**src/rtl/alu_seq.sv**
```systemverilog
// alu_seq: registered ALU with valid/ready handshake on input and output.
// Single-cycle arithmetic/logic ops, iterative one-bit-per-cycle shifts.
// Optional iterative shift-add multiplier (opcode 1011) when ALU_MUL_EN is
// defined; without it, 1011 behaves like any other undefined opcode.
module alu_seq #(
    parameter int WIDTH = 32
) (
    input  logic             clk,
    input  logic             rst,
    input  logic             in_valid,
    output logic             in_ready,
    input  logic [3:0]       opcode,
    input  logic [WIDTH-1:0] A,
    input  logic [WIDTH-1:0] B,
    output logic             out_valid,
    input  logic             out_ready,
    output logic [WIDTH-1:0] OUT,
    output logic             Z,
    output logic             N,
    output logic             C,
    output logic             V
);

    localparam int SAW = $clog2(WIDTH);
    // Counter is one bit wider than the shift amount so it can hold WIDTH.
    localparam int CW  = SAW + 1;

    localparam logic [3:0] OP_ADD = 4'b0001;
    localparam logic [3:0] OP_AND = 4'b0010;
    localparam logic [3:0] OP_OR  = 4'b0011;
    localparam logic [3:0] OP_XOR = 4'b0100;
    localparam logic [3:0] OP_INC = 4'b0101;
    localparam logic [3:0] OP_NOT = 4'b0110;
    localparam logic [3:0] OP_SUB = 4'b0111;
    localparam logic [3:0] OP_SHL = 4'b1000;
    localparam logic [3:0] OP_SHR = 4'b1001;
    localparam logic [3:0] OP_SRA = 4'b1010;
`ifdef ALU_MUL_EN
    localparam logic [3:0] OP_MUL = 4'b1011;
`endif

    typedef enum logic [1:0] {
        IDLE = 2'd0,
        ITER = 2'd1,
        HOLD = 2'd2
    } state_t;

    state_t           state_q, state_d;
    logic [WIDTH-1:0] out_q, out_d;
    logic             z_q, z_d, n_q, n_d, c_q, c_d, v_q, v_d;
    logic             out_valid_q, out_valid_d;
    logic [WIDTH-1:0] acc_q, acc_d;
    logic [CW-1:0]    cnt_q, cnt_d;
    logic [3:0]       op_q, op_d;
`ifdef ALU_MUL_EN
    logic [WIDTH-1:0] hi_q, hi_d;
    logic [WIDTH-1:0] opa_q, opa_d;
    logic [WIDTH:0]   mul_sum;
    logic [WIDTH-1:0] hi_step;
`endif

    logic [WIDTH:0]   add_full, sub_full, inc_full;
    logic [CW-1:0]    shamt;
    logic             transfer;
    logic             ld;
    logic [WIDTH-1:0] ld_res;
    logic             ld_c, ld_v;
    logic [WIDTH-1:0] step_acc;
    logic             step_c;

    assign in_ready  = (state_q == IDLE) && (!out_valid_q || out_ready);
    assign transfer  = in_valid && in_ready;
    assign out_valid = out_valid_q;
    assign OUT       = out_q;
    assign Z         = z_q;
    assign N         = n_q;
    assign C         = c_q;
    assign V         = v_q;

    assign add_full = {1'b0, A} + {1'b0, B};
    // A + ~B + 1: the carry out is the inverted borrow (1 when A >= B).
    assign sub_full = {1'b0, A} + {1'b0, ~B} + (WIDTH+1)'(1);
    assign inc_full = {1'b0, A} + (WIDTH+1)'(1);
    assign shamt    = {1'b0, B[SAW-1:0]};

    // One iteration step of the latched shift (or multiply) operation.
    always_comb begin
        step_acc = acc_q;
        step_c   = 1'b0;
`ifdef ALU_MUL_EN
        // {hi,acc} is the partial product; acc starts as the multiplier and
        // is consumed from the LSB while product bits shift in at the top.
        mul_sum  = {1'b0, hi_q} + {1'b0, (acc_q[0] ? opa_q : {WIDTH{1'b0}})};
        hi_step  = hi_q;
`endif
        case (op_q)
            OP_SHL: begin
                step_acc = {acc_q[WIDTH-2:0], 1'b0};
                step_c   = acc_q[WIDTH-1];
            end
            OP_SHR: begin
                step_acc = {1'b0, acc_q[WIDTH-1:1]};
                step_c   = acc_q[0];
            end
            OP_SRA: begin
                step_acc = {acc_q[WIDTH-1], acc_q[WIDTH-1:1]};
                step_c   = acc_q[0];
            end
`ifdef ALU_MUL_EN
            OP_MUL: begin
                step_acc = {mul_sum[0], acc_q[WIDTH-1:1]};
                hi_step  = mul_sum[WIDTH:1];
                step_c   = |mul_sum[WIDTH:1];
            end
`endif
            default: ;
        endcase
    end

    // Next-state, result and flag computation for the FSM.
    always_comb begin
        state_d     = state_q;
        out_d       = out_q;
        z_d         = z_q;
        n_d         = n_q;
        c_d         = c_q;
        v_d         = v_q;
        out_valid_d = out_valid_q && !out_ready;
        acc_d       = acc_q;
        cnt_d       = cnt_q;
        op_d        = op_q;
`ifdef ALU_MUL_EN
        hi_d        = hi_q;
        opa_d       = opa_q;
`endif
        ld          = 1'b0;
        ld_res      = '0;
        ld_c        = 1'b0;
        ld_v        = 1'b0;

        case (state_q)
            IDLE: begin
                if (transfer) begin
                    case (opcode)
                        OP_ADD: begin
                            ld     = 1'b1;
                            ld_res = add_full[WIDTH-1:0];
                            ld_c   = add_full[WIDTH];
                            ld_v   = (A[WIDTH-1] == B[WIDTH-1]) &&
                                     (add_full[WIDTH-1] != A[WIDTH-1]);
                        end
                        OP_SUB: begin
                            ld     = 1'b1;
                            ld_res = sub_full[WIDTH-1:0];
                            ld_c   = sub_full[WIDTH];
                            ld_v   = (A[WIDTH-1] != B[WIDTH-1]) &&
                                     (sub_full[WIDTH-1] != A[WIDTH-1]);
                        end
                        OP_INC: begin
                            ld     = 1'b1;
                            ld_res = inc_full[WIDTH-1:0];
                            ld_c   = inc_full[WIDTH];
                            ld_v   = !A[WIDTH-1] && inc_full[WIDTH-1];
                        end
                        OP_NOT: begin
                            ld     = 1'b1;
                            ld_res = ~A;
                        end
                        OP_AND: begin
                            ld     = 1'b1;
                            ld_res = A & B;
                        end
                        OP_OR: begin
                            ld     = 1'b1;
                            ld_res = A | B;
                        end
                        OP_XOR: begin
                            ld     = 1'b1;
                            ld_res = A ^ B;
                        end
                        OP_SHL, OP_SHR, OP_SRA: begin
                            if (shamt == '0) begin
                                ld     = 1'b1;
                                ld_res = A;
                            end else begin
                                acc_d   = A;
                                cnt_d   = shamt;
                                op_d    = opcode;
                                state_d = ITER;
                            end
                        end
`ifdef ALU_MUL_EN
                        OP_MUL: begin
                            acc_d   = B;
                            hi_d    = '0;
                            opa_d   = A;
                            cnt_d   = CW'(WIDTH);
                            op_d    = opcode;
                            state_d = ITER;
                        end
`endif
                        // Undefined opcode: result and flags untouched, but
                        // still answer so the producer never stalls.
                        default: out_valid_d = 1'b1;
                    endcase
                end
            end
            ITER: begin
                acc_d = step_acc;
                cnt_d = cnt_q - CW'(1);
`ifdef ALU_MUL_EN
                hi_d  = hi_step;
`endif
                if (cnt_q == CW'(1)) begin
                    ld      = 1'b1;
                    ld_res  = step_acc;
                    ld_c    = step_c;
                    state_d = out_ready ? IDLE : HOLD;
                end
            end
            HOLD: begin
                if (out_ready) begin
                    state_d = IDLE;
                end
            end
            default: state_d = IDLE;
        endcase

        if (ld) begin
            out_d       = ld_res;
            z_d         = (ld_res == '0);
            n_d         = ld_res[WIDTH-1];
            c_d         = ld_c;
            v_d         = ld_v;
            out_valid_d = 1'b1;
        end
    end

    // State and output registers; reset discards any in-flight iteration.
    always_ff @(posedge clk or posedge rst) begin
        if (rst) begin
            state_q     <= IDLE;
            out_q       <= '0;
            z_q         <= 1'b0;
            n_q         <= 1'b0;
            c_q         <= 1'b0;
            v_q         <= 1'b0;
            out_valid_q <= 1'b0;
            acc_q       <= '0;
            cnt_q       <= '0;
            op_q        <= '0;
`ifdef ALU_MUL_EN
            hi_q        <= '0;
            opa_q       <= '0;
`endif
        end else begin
            state_q     <= state_d;
            out_q       <= out_d;
            z_q         <= z_d;
            n_q         <= n_d;
            c_q         <= c_d;
            v_q         <= v_d;
            out_valid_q <= out_valid_d;
            acc_q       <= acc_d;
            cnt_q       <= cnt_d;
            op_q        <= op_d;
`ifdef ALU_MUL_EN
            hi_q        <= hi_d;
            opa_q       <= opa_d;
`endif
        end
    end

endmodule

```
**config.mk**
```make
export PLATFORM = asap7
export DESIGN_NAME = alu_seq
export DESIGN_NICKNAME = d
export VERILOG_FILES = /design/src/rtl/alu_seq.sv
export SDC_FILE = /design/constraint.sdc
export NUM_CORES = 1
export LEC_CHECK = 0
export ABC_AREA = 1
export BUFFER_PORTS_ARGS = -buffer_cell BUFx2_ASAP7_75t_R
export CAP_MARGIN = 10
export CORE_ASPECT_RATIO = 1.25
export CORE_MARGIN = 1
export CORE_UTILIZATION = 56
export CORNER = TC
export DETAILED_ROUTE_END_ITERATION = 6
export PLACE_DENSITY_LB_ADDON = 0.2
export SETUP_SLACK_MARGIN = 2.0
export SLEW_MARGIN = 5
export SYNTH_ARGS = -nofsm -noshare
export SYNTH_HDL_FRONTEND = slang
export SYNTH_SLANG_ARGS = --single-unit
```
**constraint.sdc**
```tcl
# times in ps, capacitances in fF
create_clock -name clk -period 920 [get_ports clk]
set_clock_uncertainty 10 [all_clocks]
set_input_delay 184 -clock clk [delete_from_list [all_inputs] [get_ports clk]]
set_output_delay 184 -clock clk [all_outputs]
set_load 2 [all_outputs]
```
==> results by group, run 1 <==
Run status
  – Status: complete, no violations

Drt
  – Drt pass-1 iters: 4
  – Iteration-0 DRC Markers: 300
  – Final WL: 5.593 mm
  – Routed length per instance: 2.605 um
  – Vias: 16860
  – Final routed DRC violation total: 0
  – Routed Antenna Nets: 0
  – Vias per inst: 7.853

Synth
  – Yosys top cell by area: DFFASRHQNx1
  – Yosys warns: 1
  – Asr flop ratio synth: 100.0%
  – Area share of and/or/nand/nor cells after synthesis: 34.07%
  – Main combinational cell family by area after synthesis: compound AO/OA/AOI/OAI gates
  – Post-synth top area share: 15.10%
  – Ys flop type: DFFASRHQNx1
  – Synthesized instance count: 1869
  – Post-synthesis sequential area ratio: 15.10%
  – Fraction of the mapped netlist area in adder cells: 0.6388%
  – Mean Syn Cell Area: 0.1075 um^2
  – Synth area leaders: DFFASRHQNx1, NAND2x1, OAI21x1
  – Post-Syn Area: 200.9 um^2
  – XOR/XNOR Fraction of Synth Area: 4.646%
  – Complex-gate fraction of the synthesized area: 35.38%
  – Post-synthesis sequential element count: 80
  – Distinct cells, synth: 50

Cells and area
  – Final net count: 2061
  – Area growth syn-to-layout: 5.176%
  – Layout Utilization: 59.35%
  – Ant. Diodes: 0
  – Finished Cell Area: 211.3 um^2
  – Multi-input gate area: 150.1 um^2
  – Layout cell share with drive strength beyond 1: 23.15%
  – Fill count: 2125
  – Sequential Area: 30.33 um^2

CTS
  – Hold_buf cts: 0
  – CTS tree: done
  – Clock-pin slew on the worst setup and hold paths: 26 ps
  – Post-cts repair resize count: 0
  – TritonCTS Buffers: 9
  – Clk sinks: 80
  – Setup bufs post-CTS: 0
  – Clk buf depth: 2
  – CTS Root Cell: BUFx4
  – CTS H-Tree Depth: 3
  – Worst-Skew Late Latency: 67 ps

Global route
  – Vias in the first global route: 14730
  – Total gr overflow: 0
  – GRT Util Overall: 15.16%
  – First-pass GRT wire length: 8.204 mm
  – Largest net degree at the start of global routing: 58

STA
  – RSZ-0062 raised after global routing: no
  – Worst relative slew slack: 26.09%
  – Fmax: 1.474 GHz
  – Min Tclk post-route: 678.3 ps
  – Final Hold Vio Count: 0
  – Setup TNS: 0 ps
  – Worst slew pin tran: 236.5 ps
  – Slew Limit Fails: 0
  – Final setup fails: 0
  – Final period util: 73.73%

Power
  – Power Density: 4162 nW/um^2
  – Pleak: 153.0 nW
  – Worst vdd ir: 1.331 mV

Placement
  – Port-buffer cells: 109
  – Placer Congestion: 0.6627
  – Post-DP HPWL: 4.533 mm
  – DP Area: 209.5 um^2

Hold path
  – Min-Delay Endpoint: op_q[3]
  – Worst hold start: op_q[3]
  – WHS Path Cells: 1
  – HP Class: reg -> reg

Die
  – FP Rows: 78
  – Io pins: 110
  – Starting Density: 56.43%
  – Die area: 438.9 um^2
  – Die extent in y: 23.17 um
  – Die width: 18.94 um
  – Core footprint: 356.0 um^2

Worst setup path
  – Critical R2R Launch: op_q[1]
  – Worst R2R Setup Slack: 382 ps
  – Number of cells on the worst reg-to-reg path: 13
  – R2r endpoint: Z
  – CP Launch Type: input pin
  – CP endpoint kind: flop
  – Critical Path Start: A[17]
  – Critical path type: in -> reg
  – Critical Path AT: 727 ps
  – Crit path required time: 968 ps
  – Max Fanout on Critical Path: 11

Flow run
  – Max Cap Viol: 0
synthesized netlist by cell type, types with 2 or more instances:
library cell,instances
NAND2x1,268
INVx1,248
NOR2x1,189
OAI21x1,169
AOI21x1,157
AO21x1,138
AND2x2,105
OA21x2,82
DFFASRHQNx1,80
BUFx2,61
AND3x1,53
XOR2x2,41
AO32x1,40
NAND3x1,27
OR3x1,18
OR2x2,16
XNOR2x2,15
BUFx3,14
INVx2,14
NAND2x2,14
NOR3x1,14
BUFx6f,13
AOI211x1,10
AOI221x1,10
AOI22x1,9
NOR2x2,9
OA211x2,9
AO22x1,5
AND2x4,4
AND4x1,4
MAJx2,4
AO221x1,3
FAx1,3
OAI22x1,3
BUFx8,2
INVx5,2
OR4x1,2
XOR2x1,2
power breakdown:
part           internal [mW]  switching [mW]
Sequential             0.178          0.0284
Clock                 0.0296          0.0392
Combinational          0.250           0.353
Total                  0.458           0.421
metrics by stage:
stage	std cells	hold WS [ps]	power, mW	setup WS (ps)
after floorplan	1948	43.90	0.7313	249.7
after global placement	2131	45.93	0.8032	196.3
after detailed placement	2131	45.28	0.8079	186.6
after CTS	2147	45.71	0.8757	254.4
after global routing	2147	47.98	0.9110	234.3
final	2147	46.27	0.8792	241.7
registers in the layout, indices dropped and copies added (netlist names):
name,count
acc_q,32
op_q,4
out_valid,1
state_q,2
cnt_q,6
V,1
Z,1
C,1
OUT,32
cells in the final DEF, fill, tap and decap left out, drive strengths merged, types with 5 or more instances in the layout:
| cell | n |
|---|---|
| AND3 | 53 |
| AND2 | 109 |
| AOI21 | 157 |
| NOR2 | 198 |
| OR3 | 18 |
| XNOR2 | 15 |
| MAJ | 5 |
| NAND2 | 282 |
| OAI21 | 169 |
| AO22 | 5 |
| AO21 | 139 |
| XOR2 | 43 |
| AOI211 | 10 |
| OA211 | 9 |
| TIEHI | 80 |
| DFFASRHQN | 80 |
| AOI221 | 10 |
| OR2 | 16 |
| NOR3 | 14 |
| BUF | 131 |
| INV | 271 |
| AO32 | 40 |
| NAND3 | 28 |
| AOI22 | 9 |
| OA21 | 82 |
critical path, stage by stage:
cell and delay [ps]:
BUFx2 31, XOR2x1 55, NAND2x1 45, NOR2x1 21
INVx1 20, NOR2x1 22, AND2x4 24, NAND2x2 13
NAND2x2 13, AND3x1 18, AOI211x1 32, FAx1 55
NAND2x1 14, OA211x2 40, OA211x2 37, OAI21x1 10
AOI21x1 14, NAND2x1 15, AOI21x1 17, NAND3x1 28
OAI21x1 12
worst max path at each step:
stage | slack [ps] | cells past startpoint | end
after detailed placement | 187 | 21 | Z
final | 242 | 21 | Z
after floorplan | 250 | 20 | Z
after global routing | 234 | 21 | Z
after global placement | 196 | 21 | Z
after CTS | 254 | 21 | Z
routing by layer:
layer,track usage (%),wire (um)
M2,33.71,1823
M3,32.98,2875
M4,3.628,754
M5,2.901,140
M6,0,0
M7,0,0
cell type report:
class | count | share of cell area [%]
tap | 156 | 2.153
tie | 80 | 1.656
sequential | 80 | 14.36
multi-input combinational | 1429 | 71.06
timing repair buffer | 120 | 4.217
inverter | 266 | 5.715
clock inverter | 5 | 0.2140
clock buffer | 11 | 0.6281
logic make-up after synthesis:
logic type,Yosys count
compound gates,637
other cells,1
xor+xnor,58
fa+ha+maj,8
simple gates,726
buf+inv,359
flops,80
No activity file was read; power rests on OpenSTA's default activity.
==> run 2: changes to the inputs <==
ABC_AREA = 0   (was 1)
clock period = 685 ps   (was 920 ps; I/O delays follow)
==> results by group, run 2 <==
Power
  – Sw Pwr: 0.4918 mW (was 0.4210 mW)
  – Sw Share: 43.42% (was 47.89%)
  – Clock share of power: 7.7% (was 7.8%)
  – Flop pwr share: 25.7% (was 23.5%)
  – Pleak: 156.2 nW (was 153.0 nW)
  – Logic pwr share: 66.6% (was 68.7%)
  – Power Density: 5488 nW/um^2 (was 4162 nW/um^2)
  – Internal: 0.6408 mW (was 0.4580 mW)
  – Worst vdd ir: 4.605 mV (was 1.331 mV)

Cells and area
  – Final cell count without fillers: 1932 (was 2147)
  – Finished Cell Area: 206.4 um^2 (was 211.3 um^2)
  – Most frequent cells in the layout: AO21x1, INVx1, BUFx2 (was NAND2x1, INVx1, NOR2x1)
  – Ant. Diodes: 0 (unchanged)
  – Layout cell share with drive strength beyond 1: 41.01% (was 23.15%)
  – Most common cell after layout, fill and taps aside: AO21x1 (was NAND2x1)
  – Final net count: 1850 (was 2061)
  – Area growth syn-to-layout: 6.532% (was 5.176%)

Die
  – Io pins: 110 (unchanged)
  – Die width: 18.64 um (was 18.94 um)
  – FP Rows: 76 (was 78)
  – Die extent in y: 22.80 um (was 23.17 um)
  – Die area: 424.8 um^2 (was 438.9 um^2)
  – Starting Density: 56.96% (was 56.43%)
  – Core footprint: 340.2 um^2 (was 356.0 um^2)

Drt
  – Vias: 17490 (was 16860)
  – Final routed DRC violation total: 0 (unchanged)
  – M3 wire length: 2.850 mm (was 2.875 mm)
  – DRT M2 WL: 1.828 mm (was 1.823 mm)
  – Iteration-0 DRC Markers: 531 (was 300)
  – Drt pass-1 iters: 4 (unchanged)
  – Final WL: 5.622 mm (was 5.593 mm)
  – Vias per inst: 9.052 (was 7.853)
  – Routed Antenna Nets: 0 (unchanged)
  – Routed length per instance: 2.910 um (was 2.605 um)
  – M4 routed WL: 848 um (was 754 um)

Hold path
  – WHS Path Cells: 1 (unchanged)
  – HP Class: reg -> reg (unchanged)

STA
  – Slew Limit Fails: 0 (unchanged)
  – Final Hold Vio Count: 0 (unchanged)
  – Setup TNS: 0 ps (unchanged)
  – Min Tclk post-route: 596.6 ps
  – Final period util: 87.09%
  – Worst relative slew slack: 20.21% (was 26.09%)
  – Final setup fails: 0 (unchanged)
  – RSZ-0062 raised after global routing: no (unchanged)
  – Hold slack: 45.38 ps (was 46.27 ps)
  – Fmax: 1.676 GHz
  – Worst slew pin tran: 255.3 ps (was 236.5 ps)

Worst setup path
  – Worst R2R Setup Slack: 153 ps (was 382 ps)
  – CP endpoint kind: flop (unchanged)
  – Number of cells on the worst reg-to-reg path: 12 (was 13)
  – Critical path type: in -> reg (unchanged)
  – CP Launch Type: input pin (unchanged)
  – Critical Path AT: 633 ps (was 727 ps)
  – Crit path required time: 722 ps (was 968 ps)
  – Max Fanout on Critical Path: 7 (was 11)

Global route
  – Vias in the first global route: 14780 (was 14730)
  – M3 Track Usage GR: 33.21% (was 32.98%)
  – GR peak layer: M2 (unchanged)
  – First-pass GRT wire length: 8.255 mm (was 8.204 mm)
  – GRT Util Overall: 15.54% (was 15.16%)
  – M2 Use GR: 36.09% (was 33.71%)
  – Total gr overflow: 0 (unchanged)
  – GR Util M4: 3.859% (was 3.628%)
  – Largest net degree at the start of global routing: 53 (was 58)

CTS
  – Setup bufs post-CTS: 0 (unchanged)
  – CTS Root Cell: BUFx4 (unchanged)
  – CTS H-Tree Depth: 3 (unchanged)
  – Clk sinks: 80 (unchanged)
  – Clk buf depth: 2 (unchanged)
  – Clock-pin slew on the worst setup and hold paths: 24 ps (was 26 ps)
  – CTS tree: done (unchanged)
  – TritonCTS Buffers: 9 (unchanged)
  – Post-cts repair resize count: 0 (unchanged)
  – Hold_buf cts: 0 (unchanged)
  – Worst-Skew Late Latency: 66 ps (was 67 ps)

Synth
  – Synth area leaders: DFFASRHQNx1, AO21x1, BUFx2 (was DFFASRHQNx1, NAND2x1, OAI21x1)
  – Mean Syn Cell Area: 0.1175 um^2 (was 0.1075 um^2)
  – Yosys top cell by area: DFFASRHQNx1 (unchanged)
  – Post-synthesis sequential area ratio: 15.65% (was 15.10%)
  – Asr flop ratio synth: 100.0% (unchanged)
  – Synthesized instance count: 1649 (was 1869)
  – Ys flop type: DFFASRHQNx1 (unchanged)
  – Top-count cell post-synth: AO21x1 (was NAND2x1)
  – Distinct cells, synth: 51 (was 50)
  – Post-synthesis sequential element count: 80 (unchanged)
  – Post-synth top area share: 15.65% (was 15.10%)
  – Post-Syn Area: 193.8 um^2 (was 200.9 um^2)
  – Top post-synthesis cells by count: AO21x1, INVx1, BUFx2 (was NAND2x1, INVx1, NOR2x1)
  – Yosys warns: 1 (unchanged)

Run status
  – Status: complete, no violations (unchanged)

Placement
  – Port-buffer cells: 109 (unchanged)
  – Placed cells: 1916 (was 2131)
  – DP Area: 204.8 um^2 (was 209.5 um^2)
  – Placer Congestion: 0.6452 (was 0.6627)
  – Post-DP HPWL: 4.422 mm (was 4.533 mm)

Flow run
  – Max Cap Viol: 0 (unchanged)
run 2: cell types whose count changed in the layout (fill, tap and decap cells not counted), moves of 65 or more:
cell     before  now
AOI21x1     157   53
BUFx3        11   76
INVx1       245  134
NAND2x1     268   88
NOR2x1      189   43
OAI21x1     169   36
run 2: area by class of cell:
type | instances | area (um^2)
fillers | 1967 | 133.8
inverters | 136 | 5.978
flip-flops and latches | 80 | 30.33
multi-input cells | 1282 | 145.8
tie cells | 80 | 3.499
well taps | 152 | 4.432
repair buffers | 186 | 14.74
clock buffers | 14 | 1.516
clock inverters | 2 | 0.1458
run 2: power by group through the flow:
stage	logic [mW]	clock network [mW]	registers, mW
finish	0.755	0.0871	0.291
floorplan	0.638	0	0.284
global placement	0.741	0	0.293
CTS	0.748	0.0877	0.290
detailed placement	0.747	0	0.294
global route	0.781	0.0918	0.295
run 2: cells by family (layout without fill, tap and decap cells):
logic type      Yosys count  count (layout)  share of synthesized area [%]
buf+inv                 286             338                          9.090
flops                    80              80                          15.65
xor+xnor                100             100                          8.284
fa+ha+maj                64              64                          4.447
other cells               1              80                        0.02257
simple gates            558             558                          27.10
compound gates          560             560                          35.40
run 2: per-layer routing:
layer | part of all wire (%) | vias up
M7 | 0 | -
M6 | 0.071 | 0
M5 | 1.6 | 6
M4 | 15 | 116
M3 | 51 | 1492
M2 | 33 | 9634
M1 | - | 6241
run 2: worst paths after layout:
| path | from | end |
|---|---|---|
| setup / recovery | B[6] | Z |
| hold / removal | OUT[5] | OUT[5] |
| setup reg to reg | op_q[3] | Z |
| hold reg to reg | OUT[5] | OUT[5] |
| max in group asynchronous | rst | acc_q[9] |
| min in group asynchronous | rst | cnt_q[3] |
run 2: through the flow:
stage	setup slack (ps)	total power, mW	util, %
6_report	88.42	1.133	60.68
5_1_grt	77.33	1.168	60.68
4_1_cts	93.90	1.125	60.68
3_5_place_dp	21.14	1.040	60.19
3_3_place_gp	26.02	1.034	60.19
2_1_floorplan	52.54	0.9222	-
run 2: critical path, cell delays in order:
cell     delay [ps]
BUFx2            24
AO22x2           32
AO221x1          28
OA211x2          42
AO32x2           45
OA21x2           35
AO21x1           32
AOI21x1          23
FAx1             43
AO32x1           37
AO21x1           23
OR3x1            26
AO21x1           22
INVx1            10
AOI22x1          13
OR5x1            43
NAND2x1          13
